--- src/rtl/alu_4bit.sv ---
// alu_4bit: registered ALU for the teaching CPU datapath.
// One operation accepted per cycle; the result (and optional flags) appear
// one clock after the operands are sampled. Synchronous active-high reset.
// Optional build macro ALU_FLAGS_EN adds the registered carry and zero flags.
module alu_4bit #(
  parameter int unsigned WIDTH = 4
) (
  input  logic             clk,
  input  logic             rst,
  input  logic [WIDTH-1:0] A,
  input  logic [WIDTH-1:0] B,
  input  logic [3:0]       sel,
`ifdef ALU_FLAGS_EN
  output logic             carry,
  output logic             zero,
`endif
  output logic [WIDTH-1:0] C
);

  localparam int unsigned SEL_W = 4;

  localparam logic [SEL_W-1:0] OP_ADD = SEL_W'(0);
  localparam logic [SEL_W-1:0] OP_SUB = SEL_W'(1);
  localparam logic [SEL_W-1:0] OP_AND = SEL_W'(2);
  localparam logic [SEL_W-1:0] OP_OR  = SEL_W'(3);
  localparam logic [SEL_W-1:0] OP_XOR = SEL_W'(4);
  localparam logic [SEL_W-1:0] OP_EQ  = SEL_W'(5);
  localparam logic [SEL_W-1:0] OP_GT  = SEL_W'(6);
  localparam logic [SEL_W-1:0] OP_LT  = SEL_W'(7);
  localparam logic [SEL_W-1:0] OP_SHR = SEL_W'(8);
  localparam logic [SEL_W-1:0] OP_SHL = SEL_W'(9);

  logic [WIDTH-1:0] c_d;
  logic [WIDTH-1:0] c_q;
  logic [WIDTH-1:0] add_r;
  logic [WIDTH-1:0] sub_r;
  logic             sh_oor;

`ifdef ALU_FLAGS_EN
  logic add_co;
  logic sub_bo;
  logic carry_d;
  logic carry_q;
  logic zero_q;

  // Extended add/sub so the top bit gives carry-out / borrow.
  assign {add_co, add_r} = {1'b0, A} + {1'b0, B};
  assign {sub_bo, sub_r} = {1'b0, A} - {1'b0, B};
`else
  // Plain modulo add/sub when no flags are built.
  assign add_r = A + B;
  assign sub_r = A - B;
`endif

  // Shift amounts of WIDTH or more clear the result.
  assign sh_oor = ({1'b0, B} >= (WIDTH+1)'(WIDTH));

  // Next result selected by opcode; reserved codes yield zero.
  always_comb begin
    c_d = '0;
    case (sel)
      OP_ADD:  c_d = add_r;
      OP_SUB:  c_d = sub_r;
      OP_AND:  c_d = A & B;
      OP_OR:   c_d = A | B;
      OP_XOR:  c_d = A ^ B;
      OP_EQ:   c_d = WIDTH'(A == B);
      OP_GT:   c_d = WIDTH'(A > B);
      OP_LT:   c_d = WIDTH'(A < B);
      OP_SHR:  c_d = sh_oor ? '0 : (A >> B);
      OP_SHL:  c_d = sh_oor ? '0 : (A << B);
      default: c_d = '0;
    endcase
  end

`ifdef ALU_FLAGS_EN
  // Carry only meaningful for ADD (carry-out) and SUB (borrow).
  always_comb begin
    carry_d = 1'b0;
    case (sel)
      OP_ADD:  carry_d = add_co;
      OP_SUB:  carry_d = sub_bo;
      default: carry_d = 1'b0;
    endcase
  end

  // Flag registers; zero tracks the value being loaded into C.
  always_ff @(posedge clk) begin
    if (rst) begin
      carry_q <= 1'b0;
      zero_q  <= 1'b1;
    end else begin
      carry_q <= carry_d;
      zero_q  <= (c_d == '0);
    end
  end

  assign carry = carry_q;
  assign zero  = zero_q;
`endif

  // Result register; reset takes priority over the computed value.
  always_ff @(posedge clk) begin
    if (rst) begin
      c_q <= '0;
    end else begin
      c_q <= c_d;
    end
  end

  assign C = c_q;

endmodule

--- config.mk ---
export PLATFORM = asap7
export DESIGN_NAME = alu_4bit
export DESIGN_NICKNAME = d
export VERILOG_FILES = /design/src/rtl/alu_4bit.sv
export SDC_FILE = /design/constraint.sdc
export NUM_CORES = 1
export LEC_CHECK = 0
export ABC_AREA = 1
export ABC_CLOCK_PERIOD_IN_PS = 190
export CORE_ASPECT_RATIO = 1.5
export CORE_MARGIN = 1
export CORE_UTILIZATION = 57
export CORNER = BC
export DETAILED_ROUTE_END_ITERATION = 7
export DONT_BUFFER_PORTS = 1
export GPL_TIMING_DRIVEN = 1
export PLACE_DENSITY_LB_ADDON = 0.2
export SYNTH_ARGS = -nofsm -noshare
export SYNTH_HDL_FRONTEND = slang
export SYNTH_SLANG_ARGS = --single-unit
--- constraint.sdc ---
# times in ps, capacitances in fF
create_clock -name clk -period 190 [get_ports clk]
set_input_delay 19 -clock clk [delete_from_list [all_inputs] [get_ports clk]]
set_output_delay 19 -clock clk [all_outputs]
set_load 5 [all_outputs]
# Yosys cells after proc, flatten, opt, wreduce, memory -nomap -nowiden
# Index checks and enable logic that the tools add are counted.
[classes] n_mux=3 bitwise_logic=3 shifts=2 add_sub_neg=2 reduce_logical=1 magnitude_cmp=3 eq_ne=10
[op_table] operator="$pmux 4 s10" count=1
[op_table] operator="$eq 4x3->1 const B" count=4
[op_table] operator="$eq 4x2->1 const B" count=2
[op_table] operator="$eq 4x4->1 const B" count=2
[op_table] operator="$mux 4" count=2
[op_table] operator="$add 4x4->4" count=1
[op_table] operator="$and 4x4->4" count=1
[op_table] operator="$eq 4x1->1 const B" count=1
[op_table] operator="$eq 4x4->1" count=1
[op_table] operator="$ge 4x3->1 const B" count=1
[op_table] operator="$gt 4x4->1" count=1
[op_table] operator="$logic_not 4->1" count=1
[op_table] operator="$lt 4x4->1" count=1
[op_table] operator="$or 4x4->4" count=1
[op_table] operator="$shl 4x4->4" count=1
[op_table] operator="$shr 4x4->4" count=1
[op_table] operator="$sub 4x4->4" count=1
[op_table] operator="$xor 4x4->4" count=1
[totals] output_inout_bits=4 ff_bits=4 elab_cells=25 inputBits=14

# Depth between registers and ports, before layout
# Gate-level depths: netlist of run 1.
[logic_depth] word_depth=3 mapped_depth=10

# Least setup slack after synthesis of run 1
# OpenSTA, ideal clock, no wires.
[synth_path] path_kind="input-to-reg" from="input port B[0]" to="register c_q[2], in the netlist C[2]" path_stages=10 setup_time_ps=14.2 setup_slack_ps=-7.0 arrival_ps=182.8 cell_sequence="BUFx4f > INVx1 > NOR2x1 > FAx1 > FAx1 > INVx1 > NAND2x1 > NAND3x1 > AOI21x1 > AOI21x1"
[synth_between] elab_chain_cells=3
[synth_rtl] element="start: declaration" line_no="11" rtl="input logic [WIDTH-1:0] B,"
[synth_rtl] element="$ge 4x3->1, or another cell as far along" line_no="56" rtl="assign sh_oor = ({1'b0, B} >= (WIDTH+1)'(WIDTH));"
[synth_rtl] element="$mux 4, on equally long branches" line_no="71, 70"
[synth_rtl] element="$pmux 4 s10 *" line_no="61" rtl="case (sel)"
[synth_rtl] element="end signal: assignment" line_no="105" rtl="c_q <= '0;"
[synth_rtl] element="end signal: assignment" line_no="107" rtl="c_q <= c_d;"
[synth_rtl] element="end: declaration" line_no="34" rtl="logic [WIDTH-1:0] c_q;"
# Mark *: on every way between the ends. The rest lies on a longest branch, timed or not.
# A chain may end at the register's enable or synchronous reset.

# Worst setup path in the final report of run 1
[layout_path] from="input port A[1]" to="register c_q[2], in the netlist C[2]"
[layout_between] elab_chain_cells=3
[layout_rtl] element="start: declaration" line_no="10" rtl="input logic [WIDTH-1:0] A,"
[layout_rtl] element="$shl 4x4->4 / $shr 4x4->4 (equally long branches)" line_no="71, 70"
[layout_rtl] element="$mux 4, on equally long branches" line_no="71, 70"
[layout_rtl] element="$pmux 4 s10 *" line_no="61"
# Marks and branches as above.

==> results of run 1 <==
cell usage after synthesis, types with 2 or more instances:
library cell / instances / area [sq um]
BUFx3: 2 / 0.175
XOR2x2: 4 / 0.642
AOI21x1: 13 / 1.52
FAx1: 4 / 0.816
NAND2x1: 20 / 1.75
AND2x2: 7 / 0.612
DFFHQNx1: 4 / 1.17
OA21x2: 3 / 0.306
INVx1: 20 / 0.875
NOR2x1: 19 / 1.66
NOR3x1: 2 / 0.321
NAND3x1: 7 / 1.12
AO21x1: 5 / 0.437
OAI21x1: 7 / 0.816
AND3x1: 6 / 0.525
path summary, 6_finish.rpt:
path              cells after the start  slack [ps]   end
hold / removal                        3           2  C[2]
setup / recovery                      8          37  C[2]
critical path, cell delays in order:
cell     delay [ps]
INVx1            18
FAx1             27
FAx1             47
INVx1            12
NAND2x1           9
NAND3x1          16
AOI21x1           9
AOI21x1           9
cell type report:
cell class	instances	area, sq um	area share (%)
flip-flops and latches	4	1.17	7.64
inverters	20	0.904	5.92
repair buffers	1	0.0729	0.478
clock buffers	3	0.219	1.43
well taps	44	1.28	8.40
multi-input cells	105	11.6	76.1
repair_timing:
| action | CTS | global route |
|---|---|---|
| setup buffers | 0 | 0 |
| gates resized for setup | 0 | 0 |
| endpoints found under the hold margin | 1 | 0 |
| hold buffers | 1 | 0 |
power by group through the flow:
| stage | sequential [uW] | combinational (uW) | clock (uW) |
|---|---|---|---|
| 3_3_place_gp | 35.7 | 73.9 | 0 |
| 5_1_grt | 35.1 | 78.3 | 37.4 |
| 3_5_place_dp | 35.7 | 74.3 | 0 |
| 4_1_cts | 35.1 | 75.0 | 35.3 |
| 6_report | 35.0 | 74.8 | 34.9 |
| 2_1_floorplan | 35.7 | 77.0 | 0 |
kinds of logic (layout without fill, tap and decap cells):
family                   Yosys count  in the layout
XOR/XNOR                           5              5
AND/OR/NAND/NOR                   66             66
AO/OA/AOI/OAI                     29             29
flip-flops                         4              4
buffers and inverters             24             24
adder cells (fa/ha/maj)            5              5
stage by stage:
stage / cells / cell area, sq um
after floorplan: 133 / 14.1
after global placement: 173 / 15.0
after detailed placement: 173 / 15.0
after CTS: 177 / 15.3
after global routing: 177 / 15.3
final: 177 / 15.3
routing by layer:
metal  vias up  track usage, %  part of all wire, %
M1         413               -                    -
M2         513            12.5                   28
M3          55            16.3                   55
M4          15            3.24                  9.8
M5           0            3.40                  5.7
M6           0               0                    0
M7           -               0                    0
==> qor.yml, run 1 <==
synth-xor-area-share_pct: 5.82
start_util_pct: 59.2
cp-end-kind: "flip-flop"
fin_ws_ps: 37.3
hold_ws_ps: 1.93
startpoint_type: "input port"
p_clk_share_pct: 24.1
avgSynthCellArea_sq_um: 0.106
swShare_pct: 41.2
synth_comb_area_leader: "simple AND/OR/NAND/NOR gates"
cap_violations: 0
min_period_over_period_pct: 80.4
cp_max_fo: 4
ir_worst_vdd_v: 0.00439
drtIter0Drc: 9
htree_levels: 1
final_common_cell: "NAND2x1"
core_sq_um: 23.7
nets: 153
async_reset_ff_share_pct: 0
drive_above_1_share_pct: 18.8
die_width_um: 6.05
startpoint: "A[1]"
critical_path_class: "in -> reg"
yosys_warnings: 1
p_total_uw: 145
ys_ff_latch: 4
max_freq_ghz: 6.55
min-delay-start: "B[2]"
synth_compound_area_share_pct: 22.8
vias: 996
outcome: "completed"
cts_made_buffers: 3
leakage_uw: 0.00929
hold_viol: 0
cts_tree: "done"
tns_ps: 0
grt_first_pass_wirelength_um: 447
clockRootBuffer: "BUFx2"
wirelength_m2_um: 75
drc: 0
wire_per_inst_um: 1.49
seq_power_share_pct: 24.2
power_switching_uw: 59.7
max-slew-margin-rel_pct: 84.3
yosys.area_share.simple_pct: 46.9
clk_pin_slew_ps: 8
grt_max_degree: 10
netlist_area_sq_um: 14.0
drv_slew: 0
power.density_nw_per_um2: 9490
synth-adder-area-share_pct: 6.75
fillCellCount: 142
clock_path_buffers: 2
dp_slack_ps: 9.60
wl_m4_um: 26
p_comb_share_pct: 51.7
first_pass_iters: 2
place.gp.congestion: 0.517
dr_wl_m3_um: 146
final_core_util_pct: 64.3
wirelength_um: 264
required_ps: 205
grt_setup_unrepaired: "false"
p_int_uw: 85.1
antenna_cells: 0
area_growth_pct: 8.72
post-dp-hpwl_um: 233
ys_types: 25
io_pins: 18
ant_nets: 0
cts.sinks: 4
final_cell_mix: "NAND2x1 (20), INVx1 (19), NOR2x1 (18), AOI21x1 (13)"
grt_overflow_total: 0
grt_use_total_pct: 7.34
num_rows: 22
tightest_slew_ps: 50.2
vias_per_cell: 5.63
die_area_sq_um: 48.9
port_buffers: 0
syn_inst: 133
final.min_clock_period_ps: 153
hold_class: "in -> reg"
largest_register_ffs: 4
yosysSeqAreaShare_pct: 8.31
finalSetupViolCount: 0
synthFlopType: "DFFHQNx1"
cp.arrival_ps: 167
fp.dieH_um: 8.08
syn_nets: 151
first_global_vias: 1058
(Power assumes the default switching activity.)
==> run 2: changes to the inputs <==
- ABC_CLOCK_PERIOD_IN_PS: 190 -> 130
- clock period: 190 -> 130 ps (I/O delays scaled with it)
==> run 2 against run 1 <==
Against the previous run:
- via count is 7.0% higher
- clock power up 38%
- critical path depth rose by 1
- cell area is 6.1% higher
- routed wire length up 2.7%
- critical endpoint unchanged
- highest routed layer unchanged
==> qor.yml, run 2 (same netlist as run 1, synthesis figures left out) <==
outcome: "completed"
critical_path_class: "in -> reg"
cts_made_buffers: 3  # unchanged
htree_levels: 1  # unchanged
grtUsagem2_pct: 12.1  # -0.43 points
startpoint: "B[0]"
cap_violations: 0  # unchanged
placed_area_sq_um: 15.8  # +5.6%
ir_worst_vdd_v: 0.00582  # +33%
startpoint_type: "input port"
max_freq_ghz: 7.74
first_global_vias: 1075  # +1.6%
cp.arrival_ps: 143  # -25 ps
power.density_nw_per_um2: 13600  # +43%
cp_num_buf_inv: 2  # unchanged
fillCellCount: 152  # +7.0%
largest_register_ffs: 4  # unchanged
leakage_uw: 0.0101  # +8.2%
clockRootBuffer: "BUFx2"
core_sq_um: 23.7  # unchanged
die_area_sq_um: 48.9  # unchanged
cpPeakStageDelay_ps: 46  # about the same
clk_pin_slew_ps: 7  # about the same
cp_max_fo: 7  # +3
drv_slew: 0  # unchanged
path_delay_family: "adder cells"
hold_class: "in -> reg"
antenna_cells: 0  # unchanged
dr_wl_m3_um: 155  # +6.2%
fin_ws_ps: 0.720  # -36.6 ps
nets: 163  # +6.5%
hold_ws_ps: 0.395  # -1.54 ps
cp-end-kind: "flip-flop"
grt_setup_unrepaired: "true"
finalSetupViolCount: 0  # unchanged
grt.m3_usage_pct: 17.4  # +1.1 points
grt_first_pass_wirelength_um: 443  # -0.89%
start_util_pct: 59.2  # unchanged
clock_path_buffers: 2  # unchanged
area_growth_pct: 15.4
grt_use_total_pct: 7.21  # -0.12 points
grt_max_degree: 10  # unchanged
postLayoutCellArea_sq_um: 16.2  # +6.1%
drive_above_1_share_pct: 26.6  # +7.8 points
post-dp-hpwl_um: 251  # +7.8%
path_cells: "INVx6, NOR2x2, FAx1, FAx1, INVx1, NAND2x1, NAND3x1, AOI21x1, AOI21x1"
wire_per_inst_um: 1.45  # -2.8%
multi_input_area_sq_um: 11.6  # -0.13%
ant_nets: 0  # unchanged
final-seq-area_sq_um: 1.17  # unchanged
slowest_stage: "FAx1"
wirelength_m2_um: 77  # +2.7%
wl_m4_um: 26  # unchanged
min-delay-start: "B[1]"
tightest_slew_ps: 47.0  # -3.27 ps
final.min_clock_period_ps: 129
fp.dieH_um: 8.08  # unchanged
max-slew-margin-rel_pct: 85.3  # +1.0 points
wirelength_um: 271  # +2.7%
drc: 0  # unchanged
num_rows: 22  # unchanged
p_total_uw: 220  # +52%
cts_tree: "done"
vias: 1066  # +7.0%
final_common_cell: "NAND2x1"
io_pins: 18  # unchanged
final_core_util_pct: 68.2  # +3.9 points
first_pass_iters: 2  # unchanged
cts.sinks: 4  # unchanged
required_ps: 143  # -61 ps
grt_overflow_total: 0  # unchanged
vias_per_cell: 5.70  # +1.3%
port_buffers: 0  # unchanged
drtIter0Drc: 13  # +4
die_width_um: 6.05  # unchanged
final_cell_mix: "NAND2x1 (20), NOR2x1 (18), INVx1 (17), AOI21x1 (13), BUFx3 (9)"
hold_viol: 0  # unchanged
use_m4_pct: 2.34  # -0.90 points
busiest_layer: "M3"
min_period_over_period_pct: 99.4
dp_slack_ps: -35.5  # -45.1 ps
place.gp.congestion: 0.533  # +3.0%
==> run 2: power breakdown <==
| group | switching (uW) | internal [uW] |
|---|---|---|
| Combinational | 67.8 | 52.3 |
| Clock | 17.9 | 30.3 |
| Sequential | 0.649 | 50.7 |
| Total | 86.4 | 133 |
==> run 2: stage by stage <==
stage,setup TNS [ps],instances
CTS,-0.868,187
detailed placement,-89.3,182
global route,-6.74,187
global placement,-82.2,182
floorplan,-102,133
finish,0,187
==> run 2: per-layer routing <==
layer | share of wire, % | vias to the layer above
M1 | - | 436
M2 | 28 | 567
M3 | 57 | 52
M4 | 9.6 | 11
M5 | 4.4 | 0
M6 | 0 | 0
M7 | 0 | -
==> run 2: final timing paths <==
path / end / depth (start not counted)
min: C[3] / 3
max: C[2] / 9
==> run 2: final cells by class <==
cell class | instances | share of cell area [%]
clock buffer | 3 | 1.35
multi-input combinational | 105 | 71.6
tap | 44 | 7.92
inverter | 20 | 6.12
timing repair buffer | 11 | 5.76
sequential | 4 | 7.20
==> run 2: what timing repair did <==
action | 4_1_cts | 5_1_grt
setup buffers | 0 | 0
resized for setup | 1 | 0
setup endpoints to repair | 2 | 1
endpoints found under the hold margin | 2 | 0
pin swaps | 2 | 2
hold buffers | 2 | 0
==> run 3: changes to the inputs <==
--- a/config.mk
+++ b/config.mk
@@ -8,12 +8,14 @@
 export ABC_AREA = 1
 export ABC_CLOCK_PERIOD_IN_PS = 130
+export CELL_PAD_IN_SITES_DETAIL_PLACEMENT = 1
+export CELL_PAD_IN_SITES_GLOBAL_PLACEMENT = 2
 export CORE_ASPECT_RATIO = 1.5
 export CORE_MARGIN = 1
-export CORE_UTILIZATION = 57
+export CORE_UTILIZATION = 34
 export CORNER = BC
 export DETAILED_ROUTE_END_ITERATION = 7
 export DONT_BUFFER_PORTS = 1
 export GPL_TIMING_DRIVEN = 1
-export PLACE_DENSITY_LB_ADDON = 0.2
+export PLACE_DENSITY_LB_ADDON = 0.25
 export SYNTH_ARGS = -nofsm -noshare
 export SYNTH_HDL_FRONTEND = slang
==> constraint.sdc (replaced) <==
# times in ps, capacitances in fF
create_clock -name clk -period 130 [get_ports clk]
set_input_delay 6.5 -clock clk [delete_from_list [all_inputs] [get_ports clk]]
set_output_delay 6.5 -clock clk [all_outputs]
set_load 5 [all_outputs]
==> run 3 against run 2 <==
Against the previous run:
- fmax up 2.9%
- critical path depth unchanged
- clock power about the same
- critical path type unchanged
- largest cell class unchanged
- largest power group unchanged
==> qor.yml, run 3 (same netlist as run 1, synthesis figures left out) <==
tns_ps: 0  # unchanged
required_ps: 143  # about the same
cts_made_buffers: 3  # unchanged
die_area_sq_um: 71.5  # +46%
finalSetupViolCount: 0  # unchanged
port_buffers: 0  # unchanged
post-dp-hpwl_um: 294  # +17%
cts.sinks: 4  # unchanged
final_common_cell: "NAND2x1"
cts_tree: "done"
cap_violations: 0  # unchanged
core_sq_um: 39.2  # +65%
slowest_stage: "FAx1"
grt_use_total_pct: 6.01  # -1.2 points
nets: 164  # +0.61%
holdPathStages: 2  # -1
path_cells: "INVx6, NOR2x2, FAx1, FAx1, INVx1, NAND2x1, NAND3x1, AOI21x1, AOI21x1"
area_growth_pct: 18.1
ant_nets: 0  # unchanged
max_freq_ghz: 7.96  # +2.9%
die_width_um: 7.25  # +20%
cpPeakStageDelay_ps: 47  # about the same
largest_register_ffs: 4  # unchanged
cp.arrival_ps: 138  # -4 ps
holdPathEnd: "C[3]"
wire_per_inst_um: 1.64  # +13%
power.density_nw_per_um2: 13300  # -1.7%
leakage_uw: 0.0100  # about the same
place.gp.congestion: 0.497  # -6.7%
vias: 1068  # +0.19%
final_cell_mix: "NAND2x1 (20), NOR2x1 (18), INVx1 (17), AOI21x1 (13), BUFx2 (9)"
critical_path_class: "in -> reg"
vias_per_cell: 5.34  # -6.3%
grt_setup_unrepaired: "true"
first_pass_iters: 2  # unchanged
grt_first_pass_wirelength_um: 540  # +22%
min_period_over_period_pct: 96.6  # -2.8 points
wirelength_um: 327  # +21%
grt_overflow_total: 0  # unchanged
hold_class: "in -> reg"
clockRootBuffer: "BUFx2"
max-slew-margin-rel_pct: 85.0  # -0.29 points
cp_max_fo: 7  # unchanged
drive_above_1_share_pct: 27.1  # +0.51 points
clk_pin_slew_ps: 7  # about the same
start_util_pct: 35.8  # -23 points
fp.dieH_um: 9.87  # +22%
drtIter0Drc: 17  # +4
outcome: "completed"
grt_max_degree: 9  # -1
num_rows: 28  # +27%
path_delay_family: "adder cells"
first_global_vias: 1151  # +7.1%
antenna_cells: 0  # unchanged
ir_worst_vdd_v: 0.00560  # -3.8%
hold_viol: 0  # unchanged
startpoint_type: "input port"
fin_ws_ps: 4.42  # +3.70 ps
drv_slew: 0  # unchanged
clock_path_buffers: 2  # unchanged
cp_num_buf_inv: 2  # unchanged
tightest_slew_ps: 47.9  # +0.914 ps
htree_levels: 1  # unchanged
cp-end-kind: "flip-flop"
io_pins: 18  # unchanged
min-delay-start: "sel[3]"
dp_slack_ps: -29.3  # +6.16 ps
cts_setup_buffers: 0  # unchanged
final.min_clock_period_ps: 126  # -3.70 ps
drc: 0  # unchanged
run 3: cell count changes in the layout (fill, tap and decap cells not counted):
cell / before / now
BUFx2: 5 / 9
BUFx3: 9 / 6
run 3: power by group:
part	switching, uW	internal, uW	leakage [uW]	total (uW)
Clock	17.9	30.3	0.000130	48.3
Combinational	69.5	52.0	0.00926	122
Sequential	0.646	50.7	0.000655	51.3
run 3: per-stage QoR:
step | hold WS (ps) | power, uW | cells | utilization (%) | area, sq um
after global placement | 14.9 | 169 | 191 | 40.6 | 15.9
after CTS | 1.11 | 222 | 200 | 42.3 | 16.6
after floorplan | 19.7 | 168 | 133 | - | 14.4
after detailed placement | 15.6 | 169 | 191 | 40.6 | 15.9
final | 1.86 | 221 | 200 | 42.3 | 16.6
after global routing | 3.17 | 228 | 200 | 42.3 | 16.6
run 3: layout make-up:
class,instances,area [sq um]
multi-input combinational,105,11.6
clock buffer,3,0.219
timing repair buffer,12,0.962
sequential,4,1.17
inverter,20,0.991
tap,56,1.63
fill,289,22.6
run 3: per-layer routing:
metal	wire length (um)	global-route usage (%)	vias up
M1	-	-	437
M3	195	14.7	36
M5	13	1.89	0
M7	0	0	-
M2	100	10.4	584
M4	17	1.37	11
M6	0	0	0
run 3: how the worst max path moves through the flow:
stage	start	endpoint	slack (ps)	cells after the start
4_1_cts	B[0]	C[2]	3	9
3_3_place_gp	A[1]	C[2]	-26	8
5_1_grt	B[0]	C[2]	-1	9
2_1_floorplan	B[0]	C[2]	-33	10
3_5_place_dp	A[1]	C[2]	-29	8
6_report	B[0]	C[2]	4	9
run 3: timing repair:
action / CTS / global route
hold endpoints to repair: 4 / 0
hold buffers: 6 / 0
resized for setup: 1 / 0
setup endpoints to repair: 1 / 1
pin swaps: 2 / 2
